==> config.mk <==
export PLATFORM = asap7
export DESIGN_NAME = dmem_arbiter
export DESIGN_NICKNAME = d
export VERILOG_FILES = /design/src/rtl/dmem_arbiter.sv
export SDC_FILE = /design/constraint.sdc
export NUM_CORES = 1
export LEC_CHECK = 0
export BUFFER_PORTS_ARGS = -buffer_cell BUFx2_ASAP7_75t_R
export CAP_MARGIN = 20
export CORE_UTILIZATION = 35
export CORNER = TC
export CTS_CLUSTER_DIAMETER = 15
export CTS_CLUSTER_SIZE = 28
export DETAILED_ROUTE_END_ITERATION = 7
export GPL_TIMING_DRIVEN = 0
export HOLD_SLACK_MARGIN = 12.0
export PLACE_DENSITY_LB_ADDON = 0.2
export SETUP_SLACK_MARGIN = 15.0
export SYNTH_ARGS = -nofsm -noshare
export SYNTH_HDL_FRONTEND = slang
export SYNTH_SLANG_ARGS = --single-unit
==> constraint.sdc <==
# times in ps, capacitances in fF
create_clock -name clk -period 895 [get_ports clk]
set_clock_uncertainty 5 [all_clocks]
set_input_delay 44.75 -clock clk [delete_from_list [all_inputs] [get_ports clk]]
set_output_delay 44.75 -clock clk [all_outputs]
set_load 0.5 [all_outputs]
==> src/rtl/dmem_arbiter.sv <==
// Two-requester data-memory arbiter: round-robin grant into a fixed
// IDLE/ACCESS/RESP transaction with byte/half/word lane steering and alignment checks.

module dmem_arbiter_rsp #(
  parameter int WIDTH = 32
) (
  input  logic             clk,
  input  logic             reset,
  input  logic             load,
  input  logic             err,
  input  logic [WIDTH-1:0] rdata,
  output logic             rsp_valid,
  output logic             rsp_err,
  output logic [WIDTH-1:0] rsp_rdata
);
  logic             valid_d, valid_q, err_d, err_q;
  logic [WIDTH-1:0] rdata_d, rdata_q;

  // Response fields are only non-zero during the one-cycle pulse.
  always_comb begin
    valid_d = load;
    err_d   = load & err;
    rdata_d = load ? rdata : '0;
  end

  always_ff @(posedge clk or posedge reset) begin
    if (reset) begin
      valid_q <= 1'b0;
      err_q   <= 1'b0;
      rdata_q <= '0;
    end else begin
      valid_q <= valid_d;
      err_q   <= err_d;
      rdata_q <= rdata_d;
    end
  end

  assign rsp_valid = valid_q;
  assign rsp_err   = err_q;
  assign rsp_rdata = rdata_q;
endmodule

module dmem_arbiter #(
  parameter int DEPTH = 128,
  parameter int WIDTH = 32
) (
  input  logic                     clk,
  input  logic                     reset,
  input  logic                     m0_req_valid,
  output logic                     m0_req_ready,
  input  logic                     m0_we,
  input  logic [31:0]              m0_addr,
  input  logic [1:0]               m0_size,
  input  logic [WIDTH-1:0]         m0_wdata,
  output logic                     m0_rsp_valid,
  output logic [WIDTH-1:0]         m0_rsp_rdata,
  output logic                     m0_rsp_err,
  input  logic                     m1_req_valid,
  output logic                     m1_req_ready,
  input  logic                     m1_we,
  input  logic [31:0]              m1_addr,
  input  logic [1:0]               m1_size,
  input  logic [WIDTH-1:0]         m1_wdata,
  output logic                     m1_rsp_valid,
  output logic [WIDTH-1:0]         m1_rsp_rdata,
  output logic                     m1_rsp_err,
  output logic                     mem_we0,
  output logic [$clog2(DEPTH)-1:0] mem_wr_addr0,
  output logic [$clog2(DEPTH)-1:0] mem_rd_addr0,
  output logic [3:0]               mem_wr_strb,
  output logic [3:0]               mem_rd_strb,
  output logic [WIDTH-1:0]         mem_wr_din0,
  input  logic [WIDTH-1:0]         mem_rd_dout0
);
  localparam int AW = $clog2(DEPTH);
  localparam logic [1:0] S_IDLE   = 2'd0;
  localparam logic [1:0] S_ACCESS = 2'd1;
  localparam logic [1:0] S_RESP   = 2'd2;

  logic [1:0]       state_d, state_q;
  logic             ptr_d, ptr_q, gid_d, gid_q, we_d, we_q;
  logic [31:0]      addr_d, addr_q;
  logic [1:0]       size_d, size_q;
  logic [WIDTH-1:0] wdata_d, wdata_q, rdata_d, rdata_q;

  logic [1:0]       req_valid, gnt, rsp_load;
  logic [1:0]       off;
  logic [AW-1:0]    idx;
  logic             err_c, acc;
  logic [3:0]       strb;
  logic [WIDTH-1:0] shifted, ld_data;

  assign req_valid = {m1_req_valid, m0_req_valid};
  assign off       = addr_q[1:0];
  assign idx       = addr_q[AW+1:2];

  // Pointer names the preferred requester; the other one wins only when it is alone.
  always_comb begin
    gnt = 2'b00;
    if (state_q == S_IDLE && !reset) begin
      if (req_valid[ptr_q])       gnt[ptr_q]  = 1'b1;
      else if (req_valid[~ptr_q]) gnt[~ptr_q] = 1'b1;
    end
  end

  assign m0_req_ready = gnt[0];
  assign m1_req_ready = gnt[1];

  always_comb begin
    err_c = 1'b0;
    strb  = 4'b0000;
    case (size_q)
      2'b00: strb = 4'b0001 << off;
      2'b01: begin strb = 4'b0011 << off; err_c = off[0]; end
      2'b10: begin strb = 4'b1111; err_c = (off != 2'b00); end
      default: err_c = 1'b1;
    endcase
    if ({2'b00, addr_q[31:2]} >= 32'(DEPTH)) err_c = 1'b1;
  end

  always_comb begin
    shifted = mem_rd_dout0 >> {off, 3'b000};
    case (size_q)
      2'b00:   ld_data = {{(WIDTH-8){1'b0}}, shifted[7:0]};
      2'b01:   ld_data = {{(WIDTH-16){1'b0}}, shifted[15:0]};
      default: ld_data = shifted;
    endcase
  end

  // Memory side is purely a function of state, so an async reset kills it at once.
  assign acc          = (state_q == S_ACCESS) && !err_c;
  assign mem_we0      = acc && we_q;
  assign mem_wr_addr0 = acc ? idx : '0;
  assign mem_rd_addr0 = acc ? idx : '0;
  assign mem_wr_strb  = (acc && we_q) ? strb : 4'b0000;
  assign mem_rd_strb  = (acc && !we_q) ? strb : 4'b0000;
  assign mem_wr_din0  = (acc && we_q) ? (wdata_q << {off, 3'b000}) : '0;

  always_comb begin
    state_d = state_q;
    ptr_d   = ptr_q;
    gid_d   = gid_q;
    we_d    = we_q;
    addr_d  = addr_q;
    size_d  = size_q;
    wdata_d = wdata_q;
    rdata_d = rdata_q;
    case (state_q)
      S_IDLE: if (|gnt) begin
        state_d = S_ACCESS;
        gid_d   = gnt[1];
        ptr_d   = ~gnt[1];
        we_d    = gnt[1] ? m1_we    : m0_we;
        addr_d  = gnt[1] ? m1_addr  : m0_addr;
        size_d  = gnt[1] ? m1_size  : m0_size;
        wdata_d = gnt[1] ? m1_wdata : m0_wdata;
      end
      S_ACCESS: begin
        state_d = S_RESP;
        rdata_d = (we_q || err_c) ? '0 : ld_data;
      end
      default: state_d = S_IDLE;
    endcase
  end

  always_ff @(posedge clk or posedge reset) begin
    if (reset) begin
      state_q <= S_IDLE;
      ptr_q   <= 1'b0;
      gid_q   <= 1'b0;
      we_q    <= 1'b0;
      addr_q  <= '0;
      size_q  <= '0;
      wdata_q <= '0;
      rdata_q <= '0;
    end else begin
      state_q <= state_d;
      ptr_q   <= ptr_d;
      gid_q   <= gid_d;
      we_q    <= we_d;
      addr_q  <= addr_d;
      size_q  <= size_d;
      wdata_q <= wdata_d;
      rdata_q <= rdata_d;
    end
  end

  logic [1:0]            rsp_v, rsp_e;
  logic [1:0][WIDTH-1:0] rsp_d;

  always_comb begin
    rsp_load = 2'b00;
    if (state_q == S_RESP) rsp_load[gid_q] = 1'b1;
  end

  for (genvar i = 0; i < 2; i++) begin : g_rsp
    dmem_arbiter_rsp #(.WIDTH(WIDTH)) u_rsp (
      .clk       (clk),
      .reset     (reset),
      .load      (rsp_load[i]),
      .err       (err_c),
      .rdata     (rdata_q),
      .rsp_valid (rsp_v[i]),
      .rsp_err   (rsp_e[i]),
      .rsp_rdata (rsp_d[i])
    );
  end

  assign m0_rsp_valid = rsp_v[0];
  assign m0_rsp_err   = rsp_e[0];
  assign m0_rsp_rdata = rsp_d[0];
  assign m1_rsp_valid = rsp_v[1];
  assign m1_rsp_err   = rsp_e[1];
  assign m1_rsp_rdata = rsp_d[1];
endmodule

==> asap7_excerpts/config.mk <==
# From asap7/config.mk (excerpt)
# A value set with ?= is a default, which the design's own settings replace.
export DONT_USE_CELLS          = *x1p*_ASAP7* *xp*_ASAP7*
export DONT_USE_CELLS          += SDF* ICG*
export IO_PLACER_H             ?= M4
export IO_PLACER_V             ?= M5
export PLACE_DENSITY ?= 0.60
export MIN_ROUTING_LAYER       ?= M2
export MIN_CLK_ROUTING_LAYER   ?= M4
export MAX_ROUTING_LAYER       ?= M7
==> asap7_excerpts/tech.lef <==
# From asap7/lef/asap7_tech_1x_201209.lef (excerpt)
LAYER M2
  TYPE ROUTING ;
  DIRECTION HORIZONTAL ;
  WIDTH 0.018 ;
  PITCH 0.045 0.036 ;
END M2
LAYER M3
  TYPE ROUTING ;
  DIRECTION VERTICAL ;
  PITCH 0.036 ;
  WIDTH 0.018 ;
END M3
LAYER M4
  TYPE ROUTING ;
  DIRECTION HORIZONTAL ;
  PITCH 0.048 ;
  WIDTH 0.024 ;
END M4
LAYER M5
  TYPE ROUTING ;
  DIRECTION VERTICAL ;
  PITCH 0.048 ;
  WIDTH 0.024 ;
END M5
LAYER M6
  TYPE ROUTING ;
  DIRECTION HORIZONTAL ;
  PITCH 0.064 ;
  WIDTH 0.032 ;
END M6
LAYER M7
  TYPE ROUTING ;
  DIRECTION VERTICAL ;
  PITCH 0.064 ;
  WIDTH 0.032 ;
  TYPE ROUTING ;
  DIRECTION VERTICAL ;
END M7
# From asap7/lef/asap7sc7p5t_28_R_1x_220121a.lef (excerpt)
SITE asap7sc7p5t
  CLASS CORE ;
  SIZE 0.054 BY 0.270 ;
END asap7sc7p5t
==> asap7_excerpts/setRC.tcl <==
# From asap7/setRC.tcl (excerpt)
# Resistance in kohm and capacitance in fF, per um of wire. Final timing uses extracted values instead.
set_layer_rc -layer M2 -resistance 4.62311E-02 -capacitance 1.84542E-01
set_layer_rc -layer M3 -resistance 3.63251E-02 -capacitance 1.53955E-01
set_layer_rc -layer M4 -resistance 2.03083E-02 -capacitance 1.89434E-01
set_layer_rc -layer M5 -resistance 1.93005E-02 -capacitance 1.71593E-01
set_layer_rc -layer M6 -resistance 1.18619E-02 -capacitance 1.76146E-01
set_layer_rc -layer M7 -resistance 1.25311E-02 -capacitance 1.47030E-01
set_wire_rc -signal -resistance 3.23151E-02 -capacitance 1.73323E-01
set_wire_rc -clock -resistance 5.13971E-02 -capacitance 1.44549E-01
==> asap7_excerpts/cells.lib <==
/* An excerpt, not the whole library; the values are those that the flow read. Cells: for some kinds
   of gate, the type with the most total area after synthesis of the first run. Some cells of the
   worst setup path after layout of the first run are included. Some of that path's arcs have their
   delay table, in full. The other tables are samples, cut to their first index points. Units and
   nominal conditions, the same in each file, are given once. Other cells, attributes and tables are
   omitted. */
/* asap7/lib/NLDM/asap7sc7p5t_AO_RVT_TT_nldm_211120.lib.gz */
library (asap7sc7p5t_AO_RVT_TT_nldm_211120) {
  delay_model : table_lookup;
  capacitive_load_unit (1,ff);
  leakage_power_unit : "1pW";
  time_unit : "1ps";
  voltage_unit : "1V";
  input_threshold_pct_fall : 50;
  input_threshold_pct_rise : 50;
  nom_temperature : 25;
  nom_voltage : 0.7;
  output_threshold_pct_fall : 50;
  output_threshold_pct_rise : 50;
  slew_lower_threshold_pct_fall : 10;
  slew_lower_threshold_pct_rise : 10;
  slew_upper_threshold_pct_fall : 90;
  slew_upper_threshold_pct_rise : 90;
  operating_conditions (PVT_0P7V_25C) {
    process : 1;
    temperature : 25;
    voltage : 0.7;
  }
  cell (AO221x1_ASAP7_75t_R) {
    area : 0.1458;
    leakage_power () {
      value : 116.07;
    }
    pin (Y) {
      direction : output;
      function : "(A1 * A2) + (B1 * B2) + (C)";
    }
    pin (A1) {
      direction : input;
      capacitance : 0.47191;
    }
    pin (A2) {
      direction : input;
      capacitance : 0.437606;
    }
    pin (B1) {
      direction : input;
      capacitance : 0.517836;
    }
    pin (B2) {
      direction : input;
      capacitance : 0.484954;
    }
    pin (C) {
      direction : input;
      capacitance : 0.481658;
    }
  }
}
/* asap7/lib/NLDM/asap7sc7p5t_INVBUF_RVT_TT_nldm_220122.lib.gz */
library (asap7sc7p5t_INVBUF_RVT_TT_nldm_211120) {
  lu_table_template (delay_template_7x7_x1) {
    variable_1 : input_net_transition;
    variable_2 : total_output_net_capacitance;
  }
  cell (BUFx3_ASAP7_75t_R) {
    area : 0.08748;
    pin (Y) {
      direction : output;
      function : "A";
      timing () {
        related_pin : "A";
        timing_sense : positive_unate;
        timing_type : combinational;
        cell_rise (delay_template_7x7_x1) {
          index_1 ("5, 10, 20, 40, 80, 160, 320");
          index_2 ("1.44, 2.88, 5.76, 11.52, 23.04, 46.08, 92.16");
          values ( \
            "15.3359, 17.743, 21.9643, 29.8402, 45.2127, 75.7325, 136.685", \
            "17.108, 19.5031, 23.7218, 31.6066, 46.9681, 77.5072, 138.462", \
            "20.3993, 22.7706, 26.961, 34.7612, 50.1283, 80.6707, 141.619", \
            "25.6271, 28.069, 32.3295, 40.228, 55.5787, 85.9752, 146.954", \
            "32.6833, 35.2581, 39.5581, 47.4627, 62.842, 93.3083, 154.336", \
            "41.9449, 44.8229, 49.3642, 57.2867, 72.6131, 103.187, 164.469", \
            "53.6869, 56.99, 62.0785, 70.2437, 85.4655, 115.86, 176.886" \
          );
        }
      }
    }
    pin (A) {
      direction : input;
      capacitance : 0.62959;
    }
  }
  cell (INVx4_ASAP7_75t_R) {
    area : 0.08748;
    pin (Y) {
      direction : output;
      function : "!A";
      timing () {
        related_pin : "A";
        timing_sense : negative_unate;
        timing_type : combinational;
        cell_rise (delay_template_7x7_x1) {
          index_1 ("5, 10, 20, 40, 80, 160, 320");
          index_2 ("2.88, 5.76, 11.52, 23.04, 46.08, 92.16, 184.32");
          values ( \
            "6.55403, 9.49216, 15.3197, 26.7619, 49.6712, 95.5237, 187.193", \
            "8.37148, 11.3026, 17.0486, 28.6026, 51.5135, 97.305, 188.964", \
            "11.1416, 14.9496, 20.9625, 32.5006, 55.386, 101.008, 192.745", \
            "14.9641, 20.2065, 28.0286, 40.0879, 62.8896, 108.81, 200.505", \
            "20.1329, 27.3178, 38.2356, 54.0581, 77.8081, 123.72, 214.89", \
            "27.1464, 37.1948, 52.3909, 74.2495, 105.985, 154.366, 245.071", \
            "36.9191, 50.6586, 71.3231, 102.13, 146.419, 210.227, 306.471" \
          );
        }
      }
    }
    pin (A) {
      direction : input;
      capacitance : 2.33645;
    }
  }
}
/* asap7/lib/NLDM/asap7sc7p5t_OA_RVT_TT_nldm_211120.lib.gz */
library (asap7sc7p5t_OA_RVT_TT_nldm_211120) {
  cell (OA21x2_ASAP7_75t_R) {
    area : 0.10206;
    leakage_power () {
      value : 177.822;
    }
    pin (Y) {
      direction : output;
      function : "(A1 * B) + (A2 * B)";
    }
    pin (A1) {
      direction : input;
      capacitance : 0.554684;
    }
    pin (A2) {
      direction : input;
      capacitance : 0.584891;
    }
    pin (B) {
      direction : input;
      capacitance : 0.572654;
    }
  }
}
/* asap7/lib/NLDM/asap7sc7p5t_SEQ_RVT_TT_nldm_220123.lib */
library (asap7sc7p5t_SEQ_RVT_TT_nldm_220123) {
  power_lut_template (passive_power_template_7x1) {
    variable_1 : input_transition_time;
  }
  cell (DFFASRHQNx1_ASAP7_75t_R) {
    area : 0.37908;
    leakage_power () {
      value : 288.555;
    }
    pin (QN) {
      direction : output;
      function : "IQN";
    }
    pin (CLK) {
      direction : input;
      capacitance : 0.462899;
      internal_power () {
        when : "(!D * !RESETN * !SETN * !QN)";
        rise_power (passive_power_template_7x1) {
          index_1 ("5, 10, 20");
          values ( \
            "0.267014, 0.264108, 0.259228" \
          );
        }
      }
    }
    pin (D) {
      direction : input;
      capacitance : 0.561679;
    }
    pin (RESETN) {
      direction : input;
      capacitance : 0.73979;
    }
    pin (SETN) {
      direction : input;
      capacitance : 1.07945;
    }
    ff (IQN,IQNN) {
      clear : "!SETN";
      clocked_on : "CLK";
      next_state : "!D";
      preset : "!RESETN";
    }
  }
}
/* asap7/lib/NLDM/asap7sc7p5t_SIMPLE_RVT_TT_nldm_211120.lib.gz */
library (asap7sc7p5t_SIMPLE_RVT_TT_nldm_211120) {
  lu_table_template (delay_template_7x7_x1) {
    variable_1 : input_net_transition;
    variable_2 : total_output_net_capacitance;
  }
  power_lut_template (power_template_7x7_x1) {
    variable_1 : input_transition_time;
    variable_2 : total_output_net_capacitance;
  }
  cell (AND3x1_ASAP7_75t_R) {
    area : 0.08748;
    pin (Y) {
      direction : output;
      function : "(A * B * C)";
      timing () {
        related_pin : "C";
        timing_sense : positive_unate;
        timing_type : combinational;
        cell_rise (delay_template_7x7_x1) {
          index_1 ("5, 10, 20, 40, 80, 160, 320");
          index_2 ("0.72, 1.44, 2.88, 5.76, 11.52, 23.04, 46.08");
          values ( \
            "23.3016, 27.0503, 33.5195, 45.324, 68.1895, 113.614, 204.341", \
            "24.2844, 28.0267, 34.4878, 46.3021, 69.1707, 114.61, 205.326", \
            "26.0358, 29.7683, 36.2138, 48.0218, 70.8849, 116.319, 207.043", \
            "28.9377, 32.7618, 39.3041, 51.1692, 74.0579, 119.489, 210.214", \
            "33.3822, 37.2865, 43.9505, 56.0574, 79.0223, 124.483, 215.224", \
            "39.6781, 43.7865, 50.6245, 62.7533, 85.8418, 131.498, 222.377", \
            "48.1156, 52.6303, 59.9047, 72.4038, 95.6326, 141.312, 232.267" \
          );
        }
      }
    }
    pin (A) {
      direction : input;
      capacitance : 0.589755;
    }
    pin (B) {
      direction : input;
      capacitance : 0.553015;
    }
    pin (C) {
      direction : input;
      capacitance : 0.55229;
    }
  }
  cell (NOR2x1_ASAP7_75t_R) {
    area : 0.08748;
    leakage_power () {
      value : 82.0628;
    }
    pin (Y) {
      direction : output;
      function : "(!A * !B)";
      internal_power () {
        related_pin : "B";
        rise_power (power_template_7x7_x1) {
          index_1 ("5, 10, 20");
          index_2 ("0.72, 1.44");
          values ( \
            "0.228081, 0.232551", \
            "0.22085, 0.227728", \
            "0.215885, 0.21955" \
          );
        }
      }
    }
    pin (A) {
      direction : input;
      capacitance : 1.00136;
    }
    pin (B) {
      direction : input;
      capacitance : 1.01718;
    }
  }
}
-- Word level (Yosys, flattened, before mapping)
Index checks and enable logic that the tools add are counted.
- flip-flop bits (word level): 171
- bits of input ports: 170
- output and inout port bits: 125
- word-level logic and storage cells: 81
- $lt $le $gt $ge: 7
- eq/ne operators: 5
- shifts and indexed selects: 4
- mux-type cells: 31
- bitwise logic cells: 4
- reductions and logical operators: 16
- operator list (kind ; count):
    $mux 32 ; 6
    $pmux 32 s2 ; 1
    $shl 32x5->32 ; 1
    $shr 32x5->32 ; 1
    $ge 30x8->1 const B ; 1
    $mux 2 ; 6
    $pmux 4 s3 ; 1
    $mux 1 ; 9
    $mux 4 ; 2
    $logic_and 1x1->1 ; 7
    $mux 7 ; 1
    $lt 1x2->1 const B ; 3
    $eq 2x1->1 const B ; 2
    $eq 2x2->1 const B ; 2
    $logic_not 2->1 ; 2
    $pmux 2 s2 ; 1
    $shl 1x2->4 const A ; 1
    $shl 2x2->4 const A ; 1
    $demux 1 s1 ; 3
    $ge 1x1->1 const B ; 3
    $logic_not 1->1 ; 3
    $pmux 1 s3 ; 1
    $and 1x1->1 ; 2
    $ne 2x1->1 const B ; 1
    other kinds (5) ; 6

-- Logic depth before layout (Yosys ltp)
Gate-level depths: netlist of the first run.
- word-level depth: 11
- depth in mapped cells: 9
- gate-level depth less buffers: 6

-- Modules after synthesis
Synthesis of the first run repeated with hierarchy kept, for this count alone.
- cells, all modules: 991
- area total of the unflattened synthesis: 139.152 um2
- by module, submodules not included (module ; times used ; cells an instance ; area each (um2) ; seq. area each (um2)):
    dmem_arbiter ; 1 ; 779 ; 103.576 ; 39.045
    dmem_arbiter_rsp ; 2 ; 106 ; 17.788 ; 12.889

-- Worst setup path after synthesis of the first run
OpenSTA, ideal clock, no wires.
- path kind: input to register
- from: input port reset
- to: register addr_q[11]
- setup time: 18.8 ps
- arrival: 792.8 ps
- data required time: 871.2 ps
- slack: 78.3 ps
- stages: 8
- path buffers: 2
- path through: INVx1 -> AND3x1 -> NAND2x1 -> INVx2 -> BUFx3 -> BUFx2 -> AO21x1 -> OA21x2
- word-level cells in the longest chain between the ends: 5
- elaborated cells between the ends (all ways): 6
- those cells by class: mux: 2; reduce/logical: 4
- RTL lines (element ; RTL line ; RTL):
    start, declared ; 48 ; input logic reset,
    $logic_not 1->1 (no source line) (*) ; -- ;
    $logic_and 1x1->1 (*) ; 100 ; if (state_q == S_IDLE && !reset) begin
    $mux 2 (*) ; 100 ;
    $reduce_or 2->1 ; 149 ; S_IDLE: if (|gnt) begin
    $reduce_and 2->1 (no source line) ; -- ;
    end signal, assigned ; 181 ; addr_q <= addr_d;
    end, declared ; 82 ; logic [31:0] addr_d, addr_q;
Every way passes the cells marked *; elsewhere a longest branch is shown, timed or not.
A chain may end at the register's enable or synchronous reset.

-- Final worst setup path of the first run
- from: input port reset
- to: output port m0_req_ready
- word-level cells in the longest chain between the ends: 3
- RTL lines (element ; RTL line ; RTL):
    $logic_not 1->1 (no source line) ; -- ;
    $logic_and 1x1->1 ; 100 ;
    $mux 2 ; 100 ;
    end, declared ; 50 ; output logic m0_req_ready,
Every way passes these cells.

-- Cells and area after synthesis of the first run, for the excerpt's cell types
- cells by type (cell type ; count ; total area (um2)):
    DFFASRHQNx1 ; 171 ; 64.823
    NOR2x1 ; 115 ; 10.060
    OA21x2 ; 61 ; 6.226
    AO221x1 ; 37 ; 5.395
    AND3x1 ; 11 ; 0.962
    BUFx3 ; 9 ; 0.787
    types not in the excerpt (25) ; 507 ; 42.282
    total ; 911 ; 130.535

-- Slew, load and delay along the final worst setup path of the first run
Loads are pin plus wire capacitance. Wire resistance can move a delay away from a plain table lookup.
- path kind: input to output
- input arrival: 44.8 ps
- arcs (cell type ; timing arc ; edge in and out ; wire delay to the input (ps) ; input slew (ps) ; fanout ; load (fF) ; arc delay (ps)):
    BUFx2 ; A -> Y ; fall -> fall ; 0.0 ; 0.1 ; 1 ; 0.62 ; 15.1
    BUFx2 ; A -> Y ; fall -> fall ; 0.0 ; 6.9 ; 1 ; 0.91 ; 18.0
    BUFx2 ; A -> Y ; fall -> fall ; 0.1 ; 7.8 ; 2 ; 1.88 ; 20.2
    BUFx2 ; A -> Y ; fall -> fall ; 0.2 ; 11.4 ; 1 ; 2.75 ; 23.2
    INVx4 ; A -> Y ; fall -> rise ; 0.4 ; 14.4 ; 47 ; 44.78 ; 41.9
    BUFx24 ; A -> Y ; rise -> rise ; 4.8 ; 115.0 ; 39 ; 37.39 ; 51.4
    BUFx24 ; A -> Y ; rise -> rise ; 1.5 ; 30.9 ; 54 ; 49.45 ; 32.5
    AND3x1 ; C -> Y ; rise -> rise ; 1.1 ; 29.3 ; 4 ; 4.29 ; 43.1
    NAND2x1 ; A -> Y ; rise -> fall ; 0.8 ; 44.8 ; 8 ; 6.28 ; 32.6
    INVx2 ; A -> Y ; fall -> rise ; 1.1 ; 46.9 ; 3 ; 1.91 ; 17.5
    BUFx3 ; A -> Y ; rise -> rise ; 0.1 ; 20.2 ; 10 ; 9.15 ; 30.8
    BUFx3 ; A -> Y ; rise -> rise ; 1.1 ; 32.9 ; 10 ; 8.41 ; 33.3
    BUFx2 ; A -> Y ; rise -> rise ; 0.3 ; 30.7 ; 1 ; 0.79 ; 23.6
- arrival: 439.8 ps
- data required time: 845.3 ps
- slack: 405.4 ps

==> results.py, run 1 <==
metrics = {
    "outcome": {
        "status": "completed",
    },
    "setup_path": {
        "cp-start-kind": "primary input",
        "required_ps": 845,
        "startpoint": "reset",
        "cp_max_fo": 54,
        "crit_buf_inv": 11,
        "reg2reg_to": "addr_q[12]",
        "crit_arrival_ps": 440,
        "worst_path_largest_cell_delay_ps": 51,
        "slowest_stage": "BUFx24",
        "cp-end-kind": "primary output",
        "path_class": "primary input to primary output",
        "r2r_slack_ps": 552,
        "crit_family": "buffers and inverters",
        "r2r_start": "state_q[1]",
        "reg2reg_depth": 9,
        "critPathMostFrequentCell": "BUFx2",
        "worstPathCellList": "BUFx2, BUFx2, BUFx2, BUFx2, INVx4, BUFx24, BUFx24, AND3x1, NAND2x1, INVx2, BUFx3, BUFx3, BUFx2",
    },
    "power": {
        "ir_drop_mv": 2.10,
        "powerDensity_nw_per_um2": 3770,
        "leakage_nw": 144,
    },
    "logic_synthesis": {
        "syn_area_sq_um": 131,
        "syn-mean-instance-area_sq_um": 0.143,
        "ys_warn_count": 1,
        "syn-instance-count": 911,
        "yosysUniqueCellTypes": 31,
        "ys_seq_area_frac": 0.497,
        "ys_seq_elements": 171,
    },
    "sta": {
        "rsz0062_at_grt": "no",
        "tightest_slew_ps": 124,
        "max_freq_mhz": 2040,
        "slew_violations": 0,
        "finalHoldViolations": 0,
        "period_share": 0.547,
        "hold_slack_ps": 14.7,
        "layout_min_cycle_time_ps": 490,
        "slew_headroom": 0.612,
        "tns_ps": 0,
        "setup_violations": 0,
    },
    "detailed_routing": {
        "drt_iter0_drc": 274,
        "routedWlPerCell_um": 2.14,
        "route.detailed.drc": 0,
        "vias": 11646,
        "wirelength_mm": 3.99,
        "postRouteAntennaNets": 0,
        "drt-vias-per-instance": 6.24,
        "dr.pass1.iters": 4,
    },
    "global_route": {
        "grt_pass1_vias": 11213,
        "grt_pass1_wl_mm": 5.99,
        "grt_overflow": 0,
        "grt_max_degree": 55,
        "grtUsageTotal": 0.106,
    },
    "hold_path": {
        "hold-path-endpoint": "rdata_q[14]",
        "whs_path_depth": 4,
        "hold_start": "mem_rd_dout0[22]",
        "hp-class": "primary input to flip-flop",
    },
    "place": {
        "place.gp.congestion": 0.558,
        "hpwl_mm": 3.02,
        "io_buffers": 294,
    },
    "clock_network": {
        "cts_max_path_buffers": 2,
        "numCtsBuffers": 17,
        "cts_htree_levels": 4,
        "root_buffer": "BUFx4",
        "tritoncts": "done",
        "clkTransAtPathRegs_ps": 20,
        "cts.repair.resized": 0,
        "clkLatencyLatePin_ps": 92,
        "cts.sinks": 171,
    },
    "cells_and_area": {
        "drive_above_1_share": 0.521,
        "layout.nets": 1882,
        "syn2layout_area_growth_pct": 48.8,
        "num_antenna_cells": 0,
        "final_util": 0.526,
        "fillers": 2012,
    },
    "die": {
        "start_util": 0.353,
        "die-area_sq_um": 454,
        "die-width_um": 21.3,
        "rows": 71,
        "pin_count": 295,
        "chipHeight_um": 21.3,
        "coreArea_sq_um": 370,
    },
    "flow_run": {
        "maxCapViolCount": 0,
    },
}
placed cells by master, fill, tap and decap left out, types with 13 or more instances in the layout:
cell | synthesis | layout
BUFx2 | 67 | 676
DFFASRHQNx1 | 171 | 171
TIEHIx1 | 1 | 171
INVx1 | 120 | 119
NOR2x1 | 115 | 115
OA21x2 | 61 | 61
NAND2x1 | 59 | 59
AO21x1 | 59 | 59
AND2x2 | 43 | 43
AO221x1 | 37 | 37
OR2x2 | 31 | 31
OA211x2 | 24 | 24
BUFx10 | 0 | 17
AO22x1 | 13 | 13
kinds of logic (layout without fill, tap and decap cells):
| kind of cell | count (synthesis) | count (layout) | synth area share |
|---|---|---|---|
| AOI/OAI and AO/OA | 232 | 232 | 0.199 |
| and+or+nand+nor | 305 | 305 | 0.215 |
| DFF | 171 | 171 | 0.497 |
| buffers and inverters | 202 | 846 | 0.0888 |
| other | 1 | 171 | 0.000335 |
where the power goes:
group	switching, mW	leakage (nW)	total (mW)	internal [mW]
Sequential	0.0268	26.8	0.230	0.204
Combinational	0.139	110	0.300	0.161
Clock	0.107	7.65	0.202	0.0952
Total	0.273	144	0.732	0.459
cell usage after synthesis:
library cell	count	area share
DFFASRHQNx1	171	0.50
INVx1	120	0.040
NOR2x1	115	0.077
BUFx2	67	0.037
OA21x2	61	0.048
AO21x1	59	0.040
NAND2x1	59	0.040
AND2x2	43	0.029
AO221x1	37	0.041
OR2x2	31	0.021
OA211x2	24	0.021
AO22x1	13	0.013
AND3x1	11	0.0074
AND5x1	11	0.0098
AO32x1	11	0.0098
OAI21x1	10	0.0089
AOI21x1	9	0.0080
BUFx3	9	0.0060
NOR2x2	9	0.010
OAI22x1	8	0.0089
OR4x1	8	0.0063
AND4x1	7	0.0055
OR3x1	5	0.0034
BUFx6f	3	0.0034
OR5x1	3	0.0027
INVx2	2	0.00089
AND4x2	1	0.00089
AND5x2	1	0.0022
BUFx4f	1	0.00089
NAND2x2	1	0.0011
TIEHIx1	1	0.00034
per-stage QoR:
stage / power, mW / setup WS [ps] / std cells / instance area [sq um]
6_report: 0.732 / 405 / 1867 / 194
5_1_grt: 0.756 / 380 / 1867 / 194
4_1_cts: 0.731 / 396 / 1862 / 194
3_5_place_dp: 0.481 / 447 / 1520 / 165
3_3_place_gp: 0.479 / -126 / 1517 / 164
2_1_floorplan: 0.433 / 78.3 / 1081 / 138
routing by layer:
layer | wire (um) | part of all wire | GRT usage | vias up
M1 | - | - | - | 4438
M2 | 1330 | 0.33 | 0.216 | 6234
M3 | 2060 | 0.52 | 0.233 | 796
M4 | 442 | 0.11 | 0.0390 | 178
M5 | 161 | 0.040 | 0.0285 | 0
M6 | 0 | 0 | 0 | 0
M7 | 0 | 0 | 0 | -
registers in the layout, summed over array words and instances (netlist names):
signal / count
state_q: 2
g_rsp.u_rsp.rsp_err: 2
rdata_q: 32
g_rsp.u_rsp.rsp_valid: 2
addr_q: 32
g_rsp.u_rsp.rsp_rdata: 64
wdata_q: 32
we_q: 1
size_q: 2
gid_q: 1
ptr_q: 1
how the worst max path moves through the flow:
stage | endpoint | cells past startpoint
2_1_floorplan | addr_q[11] | 8
3_3_place_gp | m0_req_ready | 8
3_5_place_dp | m0_req_ready | 10
4_1_cts | m0_req_ready | 13
5_1_grt | m0_req_ready | 13
6_report | m0_req_ready | 13
cell type report:
class / instances / area, sq um / area share
Buffer: 80 / 6.23 / 0.0320
Sequential cell: 171 / 64.8 / 0.334
Clock buffer: 18 / 3.57 / 0.0184
Clock inverter: 14 / 2.93 / 0.0151
Multi-Input combinational cell: 537 / 54.1 / 0.278
Timing Repair Buffer: 612 / 45.6 / 0.235
Tie cell: 171 / 7.48 / 0.0385
Inverter: 122 / 5.41 / 0.0278
Tap cell: 142 / 4.14 / 0.0213
worst reg2reg max path: cells and delay by family (launching register included):
kind | cells | stage delay (ps)
buf+inv | 5 | 138
flops | 1 | 56
compound gates | 2 | 46
simple gates | 2 | 80
repair_timing:
action / 4_1_cts / 5_1_grt
hold buffers: 310 / 5
setup buffers: 0 / 0
hold endpoints to repair: 138 / 5
setup endpoints to repair: 0 / 0
No activity file was read; power rests on OpenSTA's default activity.
==> run 2: changes to the inputs <==
==> constraint.sdc (replaced) <==
# times in ps, capacitances in fF
create_clock -name clk -period 410 [get_ports clk]
set_clock_uncertainty 5 [all_clocks]
set_input_delay 20.5 -clock clk [delete_from_list [all_inputs] [get_ports clk]]
set_output_delay 20.5 -clock clk [all_outputs]
set_load 0.5 [all_outputs]
==> run 2 against run 1 <==
Net effect: clock-buffer cell count increased by 4; critical path depth shrank 5; via count grew 8.1%; combinational power grew to 2.7 times the previous value; sequential power rose by 120%; first-iteration DRC count shrank 19%; final cell count increased by 10%; cell area rose by 8.4%; largest power group unchanged; highest routed layer unchanged.
==> results.py, run 2 (same netlist as run 1, synthesis figures left out) <==
metrics = {
    "outcome": {
        "status": "completed",
    },
    "cells_and_area": {
        "layout_commonest_cell": "BUFx2",
        "num_antenna_cells": 0,
        "final_cells": 2061,
        "syn2layout_area_growth_pct": 61.3,
        "final_cell_mix": "BUFx2 (818), DFFASRHQNx1 (171), TIEHIx1 (171), INVx1 (117), NOR2x1 (112)",
        "largest_reg_flops": 64,
        "layout.nets": 2076,
        "final_area_sq_um": 211,
        "drive_above_1_share": 0.579,
        "final_util": 0.570,
    },
    "power": {
        "pwr-share-clk": 0.242,
        "swShare": 0.354,
        "power.internal_mw": 1.11,
        "powerDensity_nw_per_um2": 8180,
        "ir_drop_mv": 3.13,
        "leakage_nw": 164,
        "switchingPower_mw": 0.609,
        "seqPwrFrac": 0.292,
        "p_comb_frac": 0.466,
    },
    "setup_path": {
        "slowest_stage": "DFFASRHQNx1",
        "path_class": "flip-flop to primary output",
        "critPathMostFrequentCell": "BUFx6f",
        "crit_family": "simple AND/OR/NAND/NOR gates",
        "cp_max_fo": 8,
        "required_ps": 385,
        "crit_buf_inv": 3,
        "cp-end-kind": "primary output",
        "cp-start-kind": "flip-flop",
        "worst_path_largest_cell_delay_ps": 63,
        "crit_arrival_ps": 378,
        "worstPathCellList": "AND4x1, AND5x2, NAND2x2, BUFx6f, OR5x1, BUFx6f, NOR2x2, BUFx3",
    },
    "clock_network": {
        "clkTransAtPathRegs_ps": 18,
        "cts.sinks": 171,
        "tritoncts": "done",
        "cts_max_path_buffers": 2,
        "numCtsBuffers": 17,
        "root_buffer": "BUFx4",
        "cts_htree_levels": 4,
        "clkLatencyLatePin_ps": 87,
    },
    "place": {
        "io_buffers": 294,
        "place.gp.congestion": 0.578,
        "dp.cells": 1519,
        "dpl_cell_area_sq_um": 164,
        "hpwl_mm": 3.03,
    },
    "die": {
        "coreArea_sq_um": 370,
        "chipHeight_um": 21.3,
        "start_util": 0.353,
        "die-area_sq_um": 454,
        "rows": 71,
        "die-width_um": 21.3,
        "pin_count": 295,
    },
    "sta": {
        "finalHoldViolations": 0,
        "rsz0062_at_grt": "yes",
        "slew_headroom": 0.414,
        "period_share": 0.984,
        "setup_violations": 0,
        "max_freq_mhz": 2480,
        "layout_min_cycle_time_ps": 404,
        "hold_slack_ps": 17.9,
        "tightest_slew_ps": 187,
        "slew_violations": 0,
    },
    "detailed_routing": {
        "routedWlPerCell_um": 2.07,
        "route.detailed.drc": 0,
        "drt-vias-per-instance": 6.11,
        "wl_m3_mm": 2.22,
        "vias": 12585,
        "routed.top_layer": "M5",
        "postRouteAntennaNets": 0,
        "dr.pass1.iters": 4,
        "route.m4.wl_um": 479,
        "wirelength_mm": 4.27,
        "m2_length_mm": 1.40,
        "drt_iter0_drc": 222,
    },
    "hold_path": {
        "hp-class": "primary input to flip-flop",
    },
    "global_route": {
        "grt_pass1_wl_mm": 5.93,
        "grt_overflow": 0,
        "grt_max_degree": 74,
        "grtUsageTotal": 0.105,
        "grt_pass1_vias": 11168,
    },
    "flow_run": {
        "maxCapViolCount": 0,
    },
}
==> run 2: cell types whose count changed in the layout (fill, tap and decap cells not counted), moves of 3 or more <==
cell and change:
NOR2x2 +3, NAND2x1 -4, NOR2x1 -3, AND5x1 -9, BUFx6f +9, BUFx2 +142, AND5x2 +9, NAND2x2 +4
BUFx3 +45
==> run 2: metrics by stage <==
| step | power [mW] | setup slack (ps) | setup TNS (ps) |
|---|---|---|---|
| finish | 1.72 | 6.47 | 0 |
| global route | 1.78 | -11.1 | -128 |
| CTS | 1.62 | 3.26 | 0 |
| detailed placement | 1.05 | -2.61 | -6.33 |
| global placement | 1.05 | -61.3 | -2145 |
| floorplan | 0.943 | 42.4 | 0 |
==> run 2: layout make-up <==
cell class | instances | area, sq um
fill | 1911 | 159
tap | 142 | 4.14
multi-input combinational | 537 | 56.2
clock buffer | 22 | 4.10
buffer | 80 | 6.71
clock inverter | 10 | 1.20
timing repair buffer | 806 | 60.4
sequential | 171 | 64.8
tie | 171 | 7.48
inverter | 122 | 5.45
==> run 2: worst reg2reg max path: cells and delay by family, from the launching register on <==
family                 cells  stage delay, ps
flip-flops                 1              54
AND/OR/NAND/NOR            1              40
AO/OA/AOI/OAI              2              56
buffers and inverters      8             189
==> run 2: path summary, 6_finish.rpt <==
path	end	from	depth (start not counted)	slack, ps
min in group asynchronous	wdata_q[31]	reset	5	18
worst min register to register	ptr_q	ptr_q	1	55
max in group asynchronous	wdata_q[26]	reset	8	286
worst min-delay path	wdata_q[5]	m0_wdata[5]	6	18
worst max-delay path	mem_wr_din0[15]	addr_q[10]	8	6
worst max register to register	wdata_q[18]	state_q[1]	11	45
==> run 2: power by group through the flow <==
stage | logic (mW) | clock network, mW | registers [mW]
3_5_place_dp | 0.540 | 0 | 0.512
2_1_floorplan | 0.441 | 0 | 0.502
5_1_grt | 0.834 | 0.435 | 0.508
4_1_cts | 0.700 | 0.421 | 0.502
6_report | 0.803 | 0.416 | 0.504
3_3_place_gp | 0.534 | 0 | 0.511
==> run 2: per-layer routing <==
metal  vias to the layer above  GRT usage
M2                        6685      0.214
M7                           -          0
M5                           0     0.0314
M1                        4826          -
M3                         893      0.225
M6                           0          0
M4                         181     0.0438
==> run 2: timing repair <==
action / CTS / global route
setup endpoints to repair: 56 / 56
setup buffers: 17 / 1
endpoints found under the hold margin: 199 / 58
pin swaps: 8 / 2
cloned: 1 / 0
hold buffers: 316 / 175
==> run 3: changes to the inputs <==
==> constraint.sdc (replaced) <==
# times in ps, capacitances in fF
create_clock -name clk -period 410 [get_ports clk]
set_clock_uncertainty 5 [all_clocks]
set_input_delay 82 -clock clk [delete_from_list [all_inputs] [get_ports clk]]
set_output_delay 82 -clock clk [all_outputs]
set_load 0.5 [all_outputs]
==> run 3 against run 2 <==
Net effect: the run now ends with setup timing unresolved; cell area down 14%; largest cell class is now registers; largest power group unchanged; sequential share of layout area rose by 5.1 points; maximum frequency fell by 13%; utilization down 8.1 points; flip-flop and latch count unchanged; first-iteration DRC count increased by 14%; clock-buffer cell count is the same; non-clock buffer count shrank 387.
==> results.py, run 3 (same netlist as run 1, synthesis figures left out) <==
metrics = {
    "detailed_routing": {
        "route.m4.wl_um": 412,
        "drt-vias-per-instance": 6.46,
        "route.detailed.drc": 0,
        "dr.pass1.iters": 4,
        "postRouteAntennaNets": 0,
        "routedWlPerCell_um": 2.32,
        "m2_length_mm": 1.35,
        "wl_m3_mm": 1.94,
        "drt_iter0_drc": 252,
        "wirelength_mm": 3.88,
        "vias": 10806,
    },
    "die": {
        "rows": 71,
        "die-width_um": 21.3,
        "die-area_sq_um": 454,
        "pin_count": 295,
        "coreArea_sq_um": 370,
        "chipHeight_um": 21.3,
        "start_util": 0.353,
    },
    "cells_and_area": {
        "final_cell_mix": "BUFx2 (409), DFFASRHQNx1 (171), TIEHIx1 (171), INVx1 (115), NOR2x1 (108)",
        "syn2layout_area_growth_pct": 38.2,
        "regArea_sq_um": 64.8,
        "final_cells": 1672,
        "num_antenna_cells": 0,
        "fillers": 2022,
        "layout.nets": 1691,
        "drive_above_1_share": 0.471,
        "final_util": 0.488,
        "multiInputGateArea_sq_um": 55.0,
        "layout_commonest_cell": "BUFx2",
        "largest_reg_flops": 64,
    },
    "sta": {
        "finalHoldViolations": 0,
        "period_share": 1.13,
        "tightest_slew_ps": 231,
        "layout_min_cycle_time_ps": 462,
        "hold_slack_ps": 18.2,
        "rsz0062_at_grt": "yes",
        "max_freq_mhz": 2160,
        "fin_ws_ps": -52.5,
        "slew_violations": 0,
        "slew_headroom": 0.278,
        "setup_violations": 55,
    },
    "setup_path": {
        "crit_buf_inv": 3,
        "critPathMostFrequentCell": "BUFx6f",
        "cp-start-kind": "flip-flop",
        "r2r_start": "ptr_q",
        "cp_max_fo": 8,
        "crit_arrival_ps": 375,
        "reg2reg_to": "wdata_q[12]",
        "worstPathCellList": "AND4x1, AND4x2, NAND2x2, BUFx6f, OR5x1, BUFx6f, NOR2x2, BUFx3",
        "worst_path_largest_cell_delay_ps": 60,
        "crit_family": "simple AND/OR/NAND/NOR gates",
        "slowest_stage": "DFFASRHQNx1",
        "cp-end-kind": "primary output",
        "reg2reg_depth": 9,
        "r2r_slack_ps": 71,
        "required_ps": 323,
        "path_class": "flip-flop to primary output",
    },
    "clock_network": {
        "cts_max_path_buffers": 2,
        "clkLatencyLatePin_ps": 89,
        "clkTransAtPathRegs_ps": 17,
        "root_buffer": "BUFx4",
        "cts.sinks": 171,
        "tritoncts": "done",
        "cts_htree_levels": 4,
        "numCtsBuffers": 17,
    },
    "outcome": {
        "violations": "setup timing",
        "status": "complete, but fails checks",
    },
    "global_route": {
        "grt_max_degree": 87,
        "grt_overflow": 0,
        "grtUsageTotal": 0.102,
        "grt_pass1_vias": 10122,
        "grt_pass1_wl_mm": 5.66,
    },
    "power": {
        "leakage_nw": 137,
        "power_mw": 1.48,
        "powerDensity_nw_per_um2": 8200,
        "ir_drop_mv": 2.39,
    },
    "place": {
        "place.gp.congestion": 0.586,
        "hpwl_mm": 2.95,
        "dp.cells": 1517,
        "post-place-ws_ps": -101,
        "io_buffers": 294,
    },
    "flow_run": {
        "maxCapViolCount": 0,
    },
    "hold_path": {
        "hold_start": "mem_rd_dout0[24]",
        "hp-class": "primary input to flip-flop",
        "whs_path_depth": 3,
        "hold-path-endpoint": "rdata_q[16]",
    },
}
==> run 3: cell types whose count changed in the layout (fill, tap and decap cells not counted), sizes merged <==
cell | before | now
BUF | 908 | 521
CKINVDC | 1 | 0
INV | 131 | 130
==> run 3: worst register-to-register path, stage delays in order, from the launching register on <==
cell         delay, ps
DFFASRHQNx1         62
BUFx3               24
AND2x2              19
OR5x1               50
BUFx6f              22
BUFx3               26
BUFx2               44
NAND2x1             24
AO21x1              22
OA21x2              21
==> run 3: how the worst max path moves through the flow <==
stage / cells past startpoint / from / slack [ps] / endpoint
after global placement: 8 / reset / -97 / m0_req_ready
after global routing: 8 / addr_q[23] / -68 / mem_wr_din0[8]
final: 8 / addr_q[24] / -52 / mem_wr_din0[8]
after floorplan: 6 / reset / 17 / m0_req_ready
after detailed placement: 8 / reset / -101 / m0_req_ready
after CTS: 8 / addr_q[23] / -56 / mem_wr_din0[8]
==> run 3: report_power, final <==
| group | switching, mW | total [mW] | leakage (nW) | internal [mW] |
|---|---|---|---|---|
| Combinational | 0.290 | 0.591 | 103 | 0.301 |
| Clock | 0.181 | 0.384 | 6.37 | 0.203 |
| Sequential | 0.0593 | 0.505 | 26.8 | 0.446 |
==> run 3: stage by stage <==
step                      instance area (sq um)  TNS [ps]
after floorplan                             138         0
after global placement                      164     -2200
after detailed placement                    164     -2527
after CTS                                   177     -2631
after global routing                        180     -3338
final                                       180     -2444
==> run 3: area by class of cell <==
cell class,instances,area share
timing repair buffer,421,0.176
multi-input combinational,537,0.305
sequential,171,0.359
inverter,122,0.0312
tie,171,0.0415
clock buffer,22,0.0220
timing repair inverter,2,0.00129
clock inverter,6,0.00283
buffer,78,0.0377
tap,142,0.0229
==> run 3: per-layer routing <==
layer | share of wire | GRT usage
M2 | 0.35 | 0.210
M3 | 0.50 | 0.213
M4 | 0.11 | 0.0424
M5 | 0.045 | 0.0349
M6 | 0 | 0
M7 | 0 | 0
==> run 3: repair_timing <==
| action | 4_1_cts | 5_1_grt |
|---|---|---|
| setup buffers | 24 | 10 |
| setup endpoints to repair | 57 | 57 |
| resized for setup | 72 | 23 |
| cloned | 2 | 1 |
| hold buffers | 68 | 24 |
| pin swaps | 8 | 5 |
| endpoints found under the hold margin | 65 | 24 |
